==> config.mk <==
export PLATFORM = ihp-sg13g2
export DESIGN_NAME = aq_axis_t64f32
export DESIGN_NICKNAME = d
export VERILOG_FILES = /design/src/rtl/aq_axis_pkg.sv /design/src/rtl/aq_axis_oreg.sv /design/src/rtl/aq_axis_t64f32.sv
export SDC_FILE = /design/constraint.sdc
export NUM_CORES = 1
export LEC_CHECK = 0
export BUFFER_PORTS_ARGS = -buffer_cell sg13g2_buf_2
export CAP_MARGIN = 40
export CELL_PAD_IN_SITES_DETAIL_PLACEMENT = 1
export CELL_PAD_IN_SITES_GLOBAL_PLACEMENT = 1
export CORE_UTILIZATION = 48
export CTS_CLUSTER_SIZE = 5
export DETAILED_ROUTE_END_ITERATION = 12
export PLACE_DENSITY_LB_ADDON = 0.3
export SLEW_MARGIN = 25
export SYNTH_ARGS = -nofsm -noshare
export SYNTH_HDL_FRONTEND = slang
export SYNTH_HIERARCHICAL = 1
export SYNTH_SLANG_ARGS = --single-unit
export TNS_END_PERCENT = 30
==> constraint.sdc <==
create_clock -name I_AXIS_TCLK -period 3 [get_ports I_AXIS_TCLK]
set_clock_uncertainty 0.05 [all_clocks]
set_input_delay 0.9 -clock I_AXIS_TCLK [delete_from_list [all_inputs] [get_ports I_AXIS_TCLK]]
set_output_delay 0.9 -clock I_AXIS_TCLK [all_outputs]
set_load 0.01 [all_outputs]
==> src/rtl/aq_axis_pkg.sv <==
// Shared types and widths for the aq_axis stream converters.
// Holds the packer state encoding and the narrow/wide bus widths.
package aq_axis_pkg;

    localparam int NARROW_W      = 32;
    localparam int WIDE_W        = 64;
    localparam int NARROW_STRB_W = 4;
    localparam int WIDE_STRB_W   = 8;

    typedef enum logic [1:0] {
        EMPTY = 2'd0,
        HALF  = 2'd1,
        PAD   = 2'd2
    } state_t;

endpackage

==> src/rtl/aq_axis_oreg.sv <==
// Output register slice for the aq_axis converters.
// Holds one wide beat; reloads on the same cycle it drains.
module aq_axis_oreg
    import aq_axis_pkg::*;
#(
    parameter int DATA_W = WIDE_W,
    parameter int STRB_W = WIDE_STRB_W
) (
    input  logic              clk,
    input  logic              aresetn,
    input  logic              ld,
    input  logic [DATA_W-1:0] ld_data,
    input  logic [STRB_W-1:0] ld_strb,
    input  logic              ld_keep,
    input  logic              ld_last,
    input  logic              tready,
    output logic [DATA_W-1:0] tdata,
    output logic              tvalid,
    output logic [STRB_W-1:0] tstrb,
    output logic              tkeep,
    output logic              tlast,
    output logic              out_free
);

    assign out_free = ~tvalid | tready;

    // Load a new beat, or drop valid once the current beat is taken.
    always_ff @(posedge clk) begin
        if (!aresetn) begin
            tdata  <= '0;
            tstrb  <= '0;
            tkeep  <= 1'b0;
            tlast  <= 1'b0;
            tvalid <= 1'b0;
        end else if (ld) begin
            tdata  <= ld_data;
            tstrb  <= ld_strb;
            tkeep  <= ld_keep;
            tlast  <= ld_last;
            tvalid <= 1'b1;
        end else if (tvalid && tready) begin
            tvalid <= 1'b0;
        end
    end

endmodule

==> src/rtl/aq_axis_t64f32.sv <==
// Packs pairs of 32-bit AXIS beats into registered 64-bit beats.
// Define AQ_AXIS_T64F32_HI_FIRST_EN to place the first beat in [63:32].
module aq_axis_t64f32
    import aq_axis_pkg::*;
#(
    parameter logic [NARROW_W-1:0] PAD_DATA = 32'h0000_0000
) (
    input  logic                     I_AXIS_TCLK,
    input  logic                     ARESETN,
    input  logic [NARROW_W-1:0]      I_AXIS_TDATA,
    input  logic                     I_AXIS_TVALID,
    output logic                     I_AXIS_TREADY,
    input  logic [NARROW_STRB_W-1:0] I_AXIS_TSTRB,
    input  logic                     I_AXIS_TKEEP,
    input  logic                     I_AXIS_TLAST,
    output logic                     O_AXIS_TCLK,
    output logic [WIDE_W-1:0]        O_AXIS_TDATA,
    output logic                     O_AXIS_TVALID,
    input  logic                     O_AXIS_TREADY,
    output logic [WIDE_STRB_W-1:0]   O_AXIS_TSTRB,
    output logic                     O_AXIS_TKEEP,
    output logic                     O_AXIS_TLAST
);

    state_t                   state;
    state_t                   state_nxt;
    logic [NARROW_W-1:0]      lo_data;
    logic [NARROW_STRB_W-1:0] lo_strb;
    logic                     lo_keep;
    logic                     lo_ld;

    logic                     out_free;
    logic                     acc;
    logic                     ld;
    logic [NARROW_W-1:0]      first_d;
    logic [NARROW_W-1:0]      second_d;
    logic [NARROW_STRB_W-1:0] first_s;
    logic [NARROW_STRB_W-1:0] second_s;
    logic                     ld_keep;
    logic                     ld_last;
    logic [WIDE_W-1:0]        ld_data;
    logic [WIDE_STRB_W-1:0]   ld_strb;

    assign O_AXIS_TCLK = I_AXIS_TCLK;

    assign I_AXIS_TREADY = ARESETN &
        ((state == EMPTY) | ((state == HALF) & out_free));

    assign acc = I_AXIS_TVALID & I_AXIS_TREADY;

`ifdef AQ_AXIS_T64F32_HI_FIRST_EN
    assign ld_data = {first_d, second_d};
    assign ld_strb = {first_s, second_s};
`else
    assign ld_data = {second_d, first_d};
    assign ld_strb = {second_s, first_s};
`endif

    // Next state and output-load selection.
    always_comb begin
        state_nxt = state;
        lo_ld     = 1'b0;
        ld        = 1'b0;
        first_d   = I_AXIS_TDATA;
        first_s   = I_AXIS_TSTRB;
        second_d  = PAD_DATA;
        second_s  = '0;
        ld_keep   = I_AXIS_TKEEP;
        ld_last   = 1'b1;
        unique case (state)
            EMPTY: begin
                if (acc) begin
                    if (!I_AXIS_TLAST) begin
                        lo_ld     = 1'b1;
                        state_nxt = HALF;
                    end else if (out_free) begin
                        ld = 1'b1;
                    end else begin
                        lo_ld     = 1'b1;
                        state_nxt = PAD;
                    end
                end
            end
            HALF: begin
                if (acc) begin
                    ld        = 1'b1;
                    first_d   = lo_data;
                    first_s   = lo_strb;
                    second_d  = I_AXIS_TDATA;
                    second_s  = I_AXIS_TSTRB;
                    ld_keep   = lo_keep & I_AXIS_TKEEP;
                    ld_last   = I_AXIS_TLAST;
                    state_nxt = EMPTY;
                end
            end
            PAD: begin
                if (out_free) begin
                    ld        = 1'b1;
                    first_d   = lo_data;
                    first_s   = lo_strb;
                    ld_keep   = lo_keep;
                    state_nxt = EMPTY;
                end
            end
            default: state_nxt = EMPTY;
        endcase
    end

    // State register and holding slot for the first beat of a pair.
    always_ff @(posedge I_AXIS_TCLK) begin
        if (!ARESETN) begin
            state   <= EMPTY;
            lo_data <= '0;
            lo_strb <= '0;
            lo_keep <= 1'b0;
        end else begin
            state <= state_nxt;
            if (lo_ld) begin
                lo_data <= I_AXIS_TDATA;
                lo_strb <= I_AXIS_TSTRB;
                lo_keep <= I_AXIS_TKEEP;
            end
        end
    end

    aq_axis_oreg #(
        .DATA_W (WIDE_W),
        .STRB_W (WIDE_STRB_W)
    ) u_oreg (
        .clk      (I_AXIS_TCLK),
        .aresetn  (ARESETN),
        .ld       (ld),
        .ld_data  (ld_data),
        .ld_strb  (ld_strb),
        .ld_keep  (ld_keep),
        .ld_last  (ld_last),
        .tready   (O_AXIS_TREADY),
        .tdata    (O_AXIS_TDATA),
        .tvalid   (O_AXIS_TVALID),
        .tstrb    (O_AXIS_TSTRB),
        .tkeep    (O_AXIS_TKEEP),
        .tlast    (O_AXIS_TLAST),
        .out_free (out_free)
    );

endmodule

==> summary.txt, run 1 <==
Global route
  – Layer with the highest usage: Metal2
  – GRT Resource Usage Total: 0.09887
  – Grt Metal3 use: 0.1470
  – Largest net degree at the start of global routing: 17
  – Overflow after GRT: 0
  – Initial antenna violation count: 0
  – GR Layer Usage Metal2: 0.2612
  – First-pass GRT wire length: approximately 38 mm
  – Vias in the first global route: between 5000 and 6000
  – Metal4 usage: 0

Floorplanning
  – Well-Tap Cells: 0
  – Die height: ~180 µm
  – Cell Rows: 38
  – Initial Utilization: 0.4966
  – Die Area: 33570 µm²
  – Core Area: 21240 µm²
  – Die width: ~180 µm
  – I/O Pins: ~120

Logic synthesis
  – Main area contributors after synthesis: dfrbpq_1 53%, nand2b_1 6.9%, mux2_1 6.2%, nand2_1 5.3%, a21oi_2 4.8%
  – Netlist cell types: 24
  – Seq/Total Area, Yosys: 0.5296
  – Synth top area share: 0.5296
  – #FFs+latches synth: approximately 110
  – Yosys synthesis warning count: 4
  – Top-count cell post-synth: dfrbpq_1
  – Leading area contributor after synthesis: dfrbpq_1
  – Top_reg_cell synth: dfrbpq_1
  – Synth top cells by count: 114 x dfrbpq_1, 80 x nand2b_1, 77 x nand2_1
  – Cell Area, Synth: 10550 µm²
  – Syn_area_per_cell: approximately 18 µm²
  – Count of mapped cells out of synthesis: around 600

Clock network
  – Clk slew on worst S/H paths: ~0.020 ns
  – Post-CTS setup repair buffer count: 0
  – Post-CTS sizing: 0
  – Skew-Pair Late Insertion Delay: ~0.37 ns
  – CTS Buffer Depth: 3
  – CTS H-tree lvls: 5
  – CTS tree: done
  – Root Buffer: buf_8
  – Inserted Clock Buffers: 49
  – Hold-fix buffers, CTS: 0

Placement
  – Routability Congestion: between 0.5 and 0.6
  – DP HPWL: 17.98 mm
  – I/O Buffers: 118
  – Setup WS pre-CTS: just under 0.5 ns

Power and ir drop
  – Share of power burned in registers: 0.466
  – Switch Pwr: between 700 and 800 µW
  – Clock share of power: 0.484
  – Switch share: 0.1703
  – Maximum vdd drop: around 0.0096 V
  – Comb power frac: 0.050
  – Leakage: 461.2 nW
  – Power Dens Cells: 333.7 nW/µm²
  – P_int: about 3.8 mW

Critical path
  – CP Max Fanout: 16
  – Crit path arrival time: between 1.5 and 2 ns
  – R2R Setup Slk: ~1.4 ns
  – R2r endpoint: u_oreg/tdata[8]$_SDFFE_PN0P_
  – Path depth of the worst reg2reg path: 9
  – Startpoint Class: clock port
  – CP Capture Type: output pin
  – CP Class: clock port to output pin
  – Crit path required time: between 2 and 2.5 ns
  – RR Startpoint: state[0]$_SDFFE_PN0P_

Finish
  – Finished Core Util: 0.6499
  – Ant diodes: 0
  – Area delta synth->final: 30.88%
  – Layout cell share with drive strength beyond 1: 0.2377
  – Nets: 944

Min path
  – Worst Hold Launch: lo_data[31]$_SDFFE_PN0P_
  – Worst Hold End: lo_data[31]$_SDFFE_PN0P_
  – WHS Path Cells: 2
  – Worst Hold Class: register to register

Detailed routing
  – Drt pass-1 iters: 4
  – Antenna-violating nets left: 0
  – DRC viols: 0
  – Routed len/inst: 26.63 µm
  – Final wirelength: between 20 and 25 mm
  – DR vias: 4824
  – Iter 0 DRT Violations: ~240
  – Vias per cell: between 5 and 6

Outcome
  – Status: complete, but fails checks
  – Failing checks: max-fanout violations

STA
  – # setup viols final: 0
  – Total Negative Setup Slacks: 0 ns
  – Final setup margin: between 0.1 and 0.15 ns
  – Slew @ Worst Pin: 0.3609 ns
  – Final hold violation count: 0
  – Max-slew violations: 0
  – Rel. slew slack: 0.8561
  – Unrepaired setup endpoints after global routing: no
  – Max-fanout violation count: 1

Flow run
  – MaxCap Viol Count: 0
==> registers in the layout, summed over array words and instances, names as in the netlist <==
signal	flops
state	2
lo_keep	1
u_oreg/tdata	64
lo_strb	4
lo_data	32
u_oreg/tvalid	1
u_oreg/tstrb	8
u_oreg/tlast	1
u_oreg/tkeep	1
==> layout make-up <==
cell class	instances	area, µm²
inverter	42	228.6
clock inverter	13	70.76
multi-input combinational	393	3957
tie	114	827.4
clock buffer	50	1513
fill	1383	7434
sequential	114	5585
timing repair buffer	187	1620
==> metrics by stage <==
step | cells | area [µm²] | hold slack (ns) | power (mW)
floorplan | 710 | 11360 | 0.2157 | 2.329
global placement | 851 | 12230 | 0.2253 | 2.386
detailed placement | 851 | 12230 | 0.2345 | 2.397
CTS | 913 | 13800 | 0.2425 | 4.618
global route | 913 | 13800 | 0.2570 | 4.737
finish | 913 | 13800 | 0.2414 | 4.606
==> power by group through the flow <==
stage | clock, mW | combinational, mW | sequential, mW
after global placement | 0.0114 | 0.216 | 2.16
after global routing | 2.33 | 0.256 | 2.15
after detailed placement | 0.0114 | 0.224 | 2.16
after floorplan | 0.00874 | 0.162 | 2.16
after CTS | 2.24 | 0.229 | 2.15
final | 2.23 | 0.231 | 2.15
==> routing by layer <==
metal   share of wire  up-vias  wire, µm
Metal4          0.012        0       299
Metal1              -     2543         -
Metal5              0        -         0
Metal2           0.58     2225     14030
Metal3           0.41       56      9987
==> critical path, cell delays in order <==
cell and delay, ns:
buf_8 0.16, buf_16 0.12, buf_8 0.07, buf_2 0.08
==> cell usage in the layout (no fill, tap or decap), types with 35 or more instances in the layout <==
cell	count
a21oi_1	43
a21oi_2	35
and2_1	37
buf_1	56
buf_2	129
dfrbpq_1	114
inv_1	55
mux2_1	36
nand2_1	77
nand2b_1	80
nand3_1	37
o21ai_1	37
tiehi	114
==> worst max path at each step <==
stage	start	slack [ns]	cells past startpoint	to
5_1_grt	I_AXIS_TCLK	0.07	4	O_AXIS_TCLK
3_5_place_dp	I_AXIS_TCLK	0.49	1	O_AXIS_TCLK
6_report	I_AXIS_TCLK	0.12	4	O_AXIS_TCLK
4_1_cts	I_AXIS_TCLK	0.1	4	O_AXIS_TCLK
2_1_floorplan	I_AXIS_TCLK	0.48	1	O_AXIS_TCLK
3_3_place_gp	I_AXIS_TCLK	0.49	1	O_AXIS_TCLK
==> logic make-up (layout without fill, tap and decap cells) <==
logic type | count (synthesis) | after routing | synth area share
AO/OA/AOI/OAI | 117 | 117 | 0.1194
AND/OR/NAND/NOR | 240 | 240 | 0.1939
other | 2 | 114 | 0.001376
flip-flops | 114 | 114 | 0.5296
multiplexers | 36 | 36 | 0.06194
buffers and inverters | 89 | 292 | 0.09377
Power figures use the tool's default switching activity.
==> inputs of run 2 (changes only) <==
Settings changed: CAP_MARGIN 40 to not set, CELL_PAD_IN_SITES_DETAIL_PLACEMENT 1 to 0, SKIP_CTS_REPAIR_TIMING set to 1.
==> run 2 against run 1 <==
Against the previous run: the run still ends with max-fanout violations unresolved; via count decreased by 5.1%; die area unchanged; sequential share of layout area unchanged; first-iteration DRC count decreased by 24%; non-clock buffer count unchanged; combinational power decreased by 4%; register-to-register slack improved by 0.12 ns; wire length decreased by 14%; total power decreased by 0.42%; largest cell class unchanged; count of clock-buffer cells in the layout unchanged; sequential cell count unchanged; largest power group unchanged; critical path depth unchanged.
==> summary.txt, run 2 (synthesis gave the netlist of run 1 again) <==
Outcome
  – Status: complete, but fails checks
  – Failing checks: max-fanout violations

Finish
  – Most frequent cells in the layout: 129 x buf_2, 114 x dfrbpq_1, 114 x tiehi
  – Nets: 944 (unchanged)
  – Largest register FFs: 64 (unchanged)
  – Ant diodes: 0 (unchanged)
  – Layout cell share with drive strength beyond 1: 0.2377 (unchanged)
  – Register bank with the most flops: u_oreg/tdata
  – Commonest non-fill, non-tap cell in the layout: buf_2
  – Top flop regs: u_oreg/tdata (64), lo_data (32), u_oreg/tstrb (8)
  – Number of fill cells: 1114 (-19%)
  – Area delta synth->final: 30.88% (unchanged)

Detailed routing
  – Vias per cell: 5.013 (-5.1%)
  – Final wirelength: 20.90 mm (-14%)
  – Antenna-violating nets left: 0 (unchanged)
  – Iter 0 DRT Violations: 179 (-24%)
  – Drt pass-1 iters: 4 (unchanged)
  – Routed len/inst: 22.89 µm (-14%)
  – DRC viols: 0 (unchanged)
  – DR vias: 4577 (-5.1%)

Power and ir drop
  – P_int: 3.821 mW (about the same)
  – Maximum vdd drop: 0.007569 V (-21%)
  – Switch share: 0.1669 (-0.003413)
  – Switch Pwr: 765.7 µW (-2.4%)
  – Comb power frac: 0.048 (-0.002)
  – Leakage: 545.9 nW (+18%)
  – Power Dens Cells: 332.3 nW/µm² (-0.42%)
  – Pwr Total: 4.587 mW (-0.42%)
  – Share of power burned in registers: 0.467 (about the same)
  – Clock share of power: 0.484 (about the same)

Critical path
  – R2r endpoint: u_oreg/tdata[17]$_SDFFE_PN0P_
  – CP Max Fanout: 16 (unchanged)
  – RR Startpoint: u_oreg/tvalid$_SDFFE_PN0P_
  – CP Capture Type: output pin
  – CP Class: clock port to output pin
  – R2R Setup Slk: 1.47 ns (+0.12 ns)
  – Crit path required time: 2.05 ns (about the same)
  – Path depth of the worst reg2reg path: 9 (unchanged)
  – Startpoint Class: clock port
  – Crit path arrival time: 1.93 ns (about the same)

Clock network
  – CTS H-tree lvls: 5 (unchanged)
  – Root Buffer: buf_8
  – Skew-Pair Late Insertion Delay: 0.36 ns (about the same)
  – Inserted Clock Buffers: 49 (unchanged)
  – Clk slew on worst S/H paths: 0.02 ns (about the same)
  – CTS tree: done
  – CTS Buffer Depth: 3 (unchanged)

Floorplanning
  – Well-Tap Cells: 0 (unchanged)
  – Cell Rows: 38 (unchanged)
  – Die width: 183.2 µm (unchanged)
  – Die height: 183.2 µm (unchanged)
  – Die Area: 33570 µm² (unchanged)
  – Core Area: 21240 µm² (unchanged)
  – I/O Pins: 119 (unchanged)
  – Initial Utilization: 0.4966 (unchanged)

Placement
  – DP HPWL: 16.38 mm (-8.9%)
  – Routability Congestion: 0.5028 (unchanged)
  – I/O Buffers: 118 (unchanged)

STA
  – Unrepaired setup endpoints after global routing: no
  – Max-slew violations: 0 (unchanged)
  – Slew @ Worst Pin: 0.3386 ns (-0.02234 ns)
  – # setup viols final: 0 (unchanged)
  – Final hold violation count: 0 (unchanged)
  – Total Negative Setup Slacks: 0 ns (unchanged)
  – Max-fanout violation count: 1 (unchanged)
  – Rel. slew slack: 0.8650 (+0.008908)
  – WHS: 0.2351 ns (-0.006377 ns)

Global route
  – Vias in the first global route: 4951 (-6.5%)
  – Grt Metal3 use: 0.1386 (-0.008454)
  – GR Layer Usage Metal2: 0.2088 (-0.05236)
  – Layer with the highest usage: Metal2
  – First-pass GRT wire length: 32.64 mm (-13%)
  – Metal4 usage: 0 (unchanged)
  – Overflow after GRT: 0 (unchanged)
  – GRT Resource Usage Total: 0.08501 (-0.01386)
  – Initial antenna violation count: 0 (unchanged)
  – Largest net degree at the start of global routing: 17 (unchanged)

Min path
  – Worst Hold Class: register to register
  – Worst Hold Launch: lo_keep$_SDFFE_PN0P_
  – WHS Path Cells: 2 (unchanged)
  – Worst Hold End: lo_keep$_SDFFE_PN0P_

Flow run
  – MaxCap Viol Count: 0 (unchanged)
[run 2: worst max-delay path: stages]
cell and delay (ns):
buf_8 0.15, buf_16 0.12, buf_8 0.07, buf_2 0.08
[run 2: cell type report]
type                            count  area (µm²)  share of cell area
Timing Repair Buffer              187        1620              0.1174
Multi-Input combinational cell    393        3957              0.2867
Inverter                           42       228.6             0.01656
Clock buffer                       50        1513              0.1096
Tie cell                          114       827.4             0.05994
Clock inverter                     13       70.76            0.005127
Sequential cell                   114        5585              0.4046
[run 2: worst max-delay path by stage]
stage	start	end	slack, ns	depth (start not counted)
2_1_floorplan	I_AXIS_TCLK	O_AXIS_TCLK	0.48	1
3_3_place_gp	I_AXIS_TCLK	O_AXIS_TCLK	0.49	1
3_5_place_dp	I_AXIS_TCLK	O_AXIS_TCLK	0.49	1
4_1_cts	I_AXIS_TCLK	O_AXIS_TCLK	0.09	4
5_1_grt	I_AXIS_TCLK	O_AXIS_TCLK	0.08	4
6_report	I_AXIS_TCLK	O_AXIS_TCLK	0.12	4
[run 2: power groups by stage]
stage / Sequential, mW / Clock (mW) / Combinational, mW
finish: 2.14 / 2.22 / 0.221
global placement: 2.16 / 0.0114 / 0.216
global route: 2.15 / 2.34 / 0.247
CTS: 2.14 / 2.25 / 0.222
floorplan: 2.16 / 0.00874 / 0.162
detailed placement: 2.16 / 0.0114 / 0.221
[run 2: per-stage QoR]
step	area (µm²)	std cells	setup WS [ns]	util
floorplan	11360	710	0.4831	-
global placement	12230	851	0.4856	0.5758
detailed placement	12230	851	0.4856	0.5758
CTS	13800	913	0.09484	0.6499
global route	13800	913	0.07901	0.6499
finish	13800	913	0.1220	0.6499
[run 2: routing by layer]
metal	wire, µm	vias to the layer above
Metal5	0	-
Metal1	-	2537
Metal3	9523	31
Metal4	120	0
Metal2	11260	2009
==> inputs of run 3 (changes only) <==
Settings changed: CORE_UTILIZATION 48 to 25, TNS_END_PERCENT 30 to not set.
==> run 3 against run 2 <==
Against the previous run: largest power group unchanged; count of clock-buffer cells in the layout is the same; register-to-register slack lost 0.13 ns; the run still ends with max-fanout violations unresolved; critical path depth is the same; sequential power is essentially flat; combinational power is essentially flat; setup slack lost 0.011 ns; critical path type unchanged; die area grew 72%; critical endpoint unchanged; core utilization shrank 31 points; worst hold slack lost 0.0011 ns; clock power is essentially flat.
==> summary.txt, run 3 (synthesis gave the netlist of run 1 again) <==
Detailed routing
  – Metal4 Wirelength: 36 µm (-70%)
  – Final wirelength: 21.11 mm (+1.0%)
  – Drt pass-1 iters: 4 (unchanged)
  – Iter 0 DRT Violations: 132 (-26%)
  – DR vias: 4523 (-1.2%)
  – Antenna-violating nets left: 0 (unchanged)
  – Vias per cell: 4.916 (-1.9%)
  – DRC viols: 0 (unchanged)
  – Routed len/inst: 22.95 µm (+0.25%)
  – Metal2 Wirelength: 10.94 mm (-2.8%)
  – Routed wl Metal3: 10.13 mm (+6.4%)

Min path
  – Worst Hold Class: register to register

Global route
  – GRT Resource Usage Total: 0.04987 (-0.03514)
  – Largest net degree at the start of global routing: 17 (unchanged)
  – Layer with the highest usage: Metal2
  – Vias in the first global route: 4924 (-0.55%)
  – Overflow after GRT: 0 (unchanged)
  – First-pass GRT wire length: 32.80 mm (+0.49%)
  – Initial antenna violation count: 0 (unchanged)
  – Metal4 usage: 0 (unchanged)
  – GR Layer Usage Metal2: 0.1142 (-0.09459)
  – Grt Metal3 use: 0.08757 (-0.05099)

Placement
  – I/O Buffers: 118 (unchanged)
  – Routability Congestion: 0.4944 (-1.7%)
  – DP HPWL: 15.93 mm (-2.7%)
  – DP Area: 12270 µm² (+0.33%)
  – Setup WS pre-CTS: 0.4856 ns (unchanged)

Power and ir drop
  – Leakage: 1771 nW (+220%)
  – Maximum vdd drop: 0.005405 V (-29%)
  – Power Dens Cells: 332.9 nW/µm² (+0.17%)

Critical path
  – Path depth of the worst reg2reg path: 9 (unchanged)
  – Crit path required time: 2.05 ns (about the same)
  – Startpoint Class: clock port
  – CP Capture Point: O_AXIS_TCLK
  – Crit path arrival time: 1.94 ns (about the same)
  – CP Class: clock port to output pin
  – CP Capture Type: output pin
  – R2r endpoint: u_oreg/tstrb[0]$_SDFFE_PN0P_
  – R2R Setup Slk: 1.34 ns (-0.13 ns)
  – Crit. Startpoint: I_AXIS_TCLK
  – CP Max Fanout: 16 (unchanged)
  – RR Startpoint: u_oreg/tvalid$_SDFFE_PN0P_

Finish
  – Ant diodes: 0 (unchanged)
  – Register bank with the most flops: u_oreg/tdata
  – Most frequent cells in the layout: 120 x buf_2, 114 x dfrbpq_1, 114 x tiehi
  – Finished Cell Area: 13840 µm² (+0.29%)
  – Area delta synth->final: 31.26%
  – Layout cell share with drive strength beyond 1: 0.2283 (-0.009417)
  – Number of fill cells: 2729 (+140%)
  – Largest register FFs: 64 (unchanged)
  – Nets: 951 (+0.74%)
  – Top flop regs: u_oreg/tdata (64), lo_data (32), u_oreg/tstrb (8)
  – Commonest non-fill, non-tap cell in the layout: buf_2

STA
  – Unrepaired setup endpoints after global routing: no
  – Final setup margin: 0.1112 ns (-0.01078 ns)
  – Rel. slew slack: 0.8296 (-0.03542)
  – Max-slew violations: 0 (unchanged)
  – Total Negative Setup Slacks: 0 ns (unchanged)
  – Slew @ Worst Pin: 0.4274 ns (+0.08881 ns)
  – Max-fanout violation count: 1 (unchanged)
  – Final hold violation count: 0 (unchanged)
  – # setup viols final: 0 (unchanged)
  – WHS: 0.2339 ns (-0.001149 ns)

Floorplanning
  – Initial Utilization: 0.2568 (-0.2398)
  – Cell Rows: 53 (+39%)
  – Die width: 240.4 µm (+31%)
  – Die height: 240.4 µm (+31%)
  – Die Area: 57780 µm² (+72%)
  – I/O Pins: 119 (unchanged)
  – Well-Tap Cells: 0 (unchanged)
  – Core Area: 41060 µm² (+93%)

Outcome
  – Failing checks: max-fanout violations
  – Status: complete, but fails checks

Clock network
  – CTS H-tree lvls: 5 (unchanged)
  – CTS Buffer Depth: 3 (unchanged)
  – Inserted Clock Buffers: 49 (unchanged)
  – CTS tree: done
  – Clk slew on worst S/H paths: 0.02 ns (about the same)
  – Root Buffer: buf_8
  – Skew-Pair Late Insertion Delay: 0.38 ns (+0.02 ns)

Flow run
  – MaxCap Viol Count: 0 (unchanged)
[run 3: metal layers]
layer	part of all wire	up-vias
Metal1	-	2560
Metal2	0.52	1947
Metal3	0.48	16
Metal4	0.0017	0
Metal5	0	-
[run 3: worst max-delay path: stages]
cell    delay [ns]
buf_8         0.14
buf_16        0.12
buf_8         0.07
buf_2         0.08
[run 3: how the worst min path moves through the flow]
stage	from	to	slack, ns	depth (start not counted)
2_1_floorplan	lo_data[23]$_SDFFE_PN0P_	lo_data[23]$_SDFFE_PN0P_	0.22	2
3_3_place_gp	lo_data[6]$_SDFFE_PN0P_	lo_data[6]$_SDFFE_PN0P_	0.23	2
3_5_place_dp	lo_data[4]$_SDFFE_PN0P_	lo_data[4]$_SDFFE_PN0P_	0.23	2
4_1_cts	lo_data[30]$_SDFFE_PN0P_	lo_data[30]$_SDFFE_PN0P_	0.24	2
5_1_grt	lo_data[17]$_SDFFE_PN0P_	lo_data[17]$_SDFFE_PN0P_	0.25	2
6_report	lo_data[31]$_SDFFE_PN0P_	lo_data[31]$_SDFFE_PN0P_	0.23	2
[run 3: cell type report]
class	instances	area (µm²)	share of cell area
Inverter	42	228.6	0.01652
Tie cell	114	827.4	0.05977
Clock buffer	50	1513	0.1093
Multi-Input combinational cell	393	3957	0.2859
Clock inverter	13	70.76	0.005112
Timing Repair Buffer	194	1660	0.1199
Sequential cell	114	5585	0.4035
[run 3: where the power goes]
| part | internal [mW] | total, mW | switching (mW) |
|---|---|---|---|
| sequential | 2.13 | 2.14 | 0.0160 |
| combinational | 0.0980 | 0.221 | 0.123 |
| clock | 1.60 | 2.25 | 0.646 |
| total | 3.82 | 4.61 | 0.785 |
[run 3: per-stage QoR]
stage          power, mW  instances  utilization
3_3_place_gp       2.394        858       0.2988
4_1_cts            4.657        920       0.3371
3_5_place_dp       2.394        858       0.2988
6_report           4.608        920       0.3371
2_1_floorplan      2.329        710            -
5_1_grt            4.787        920       0.3371
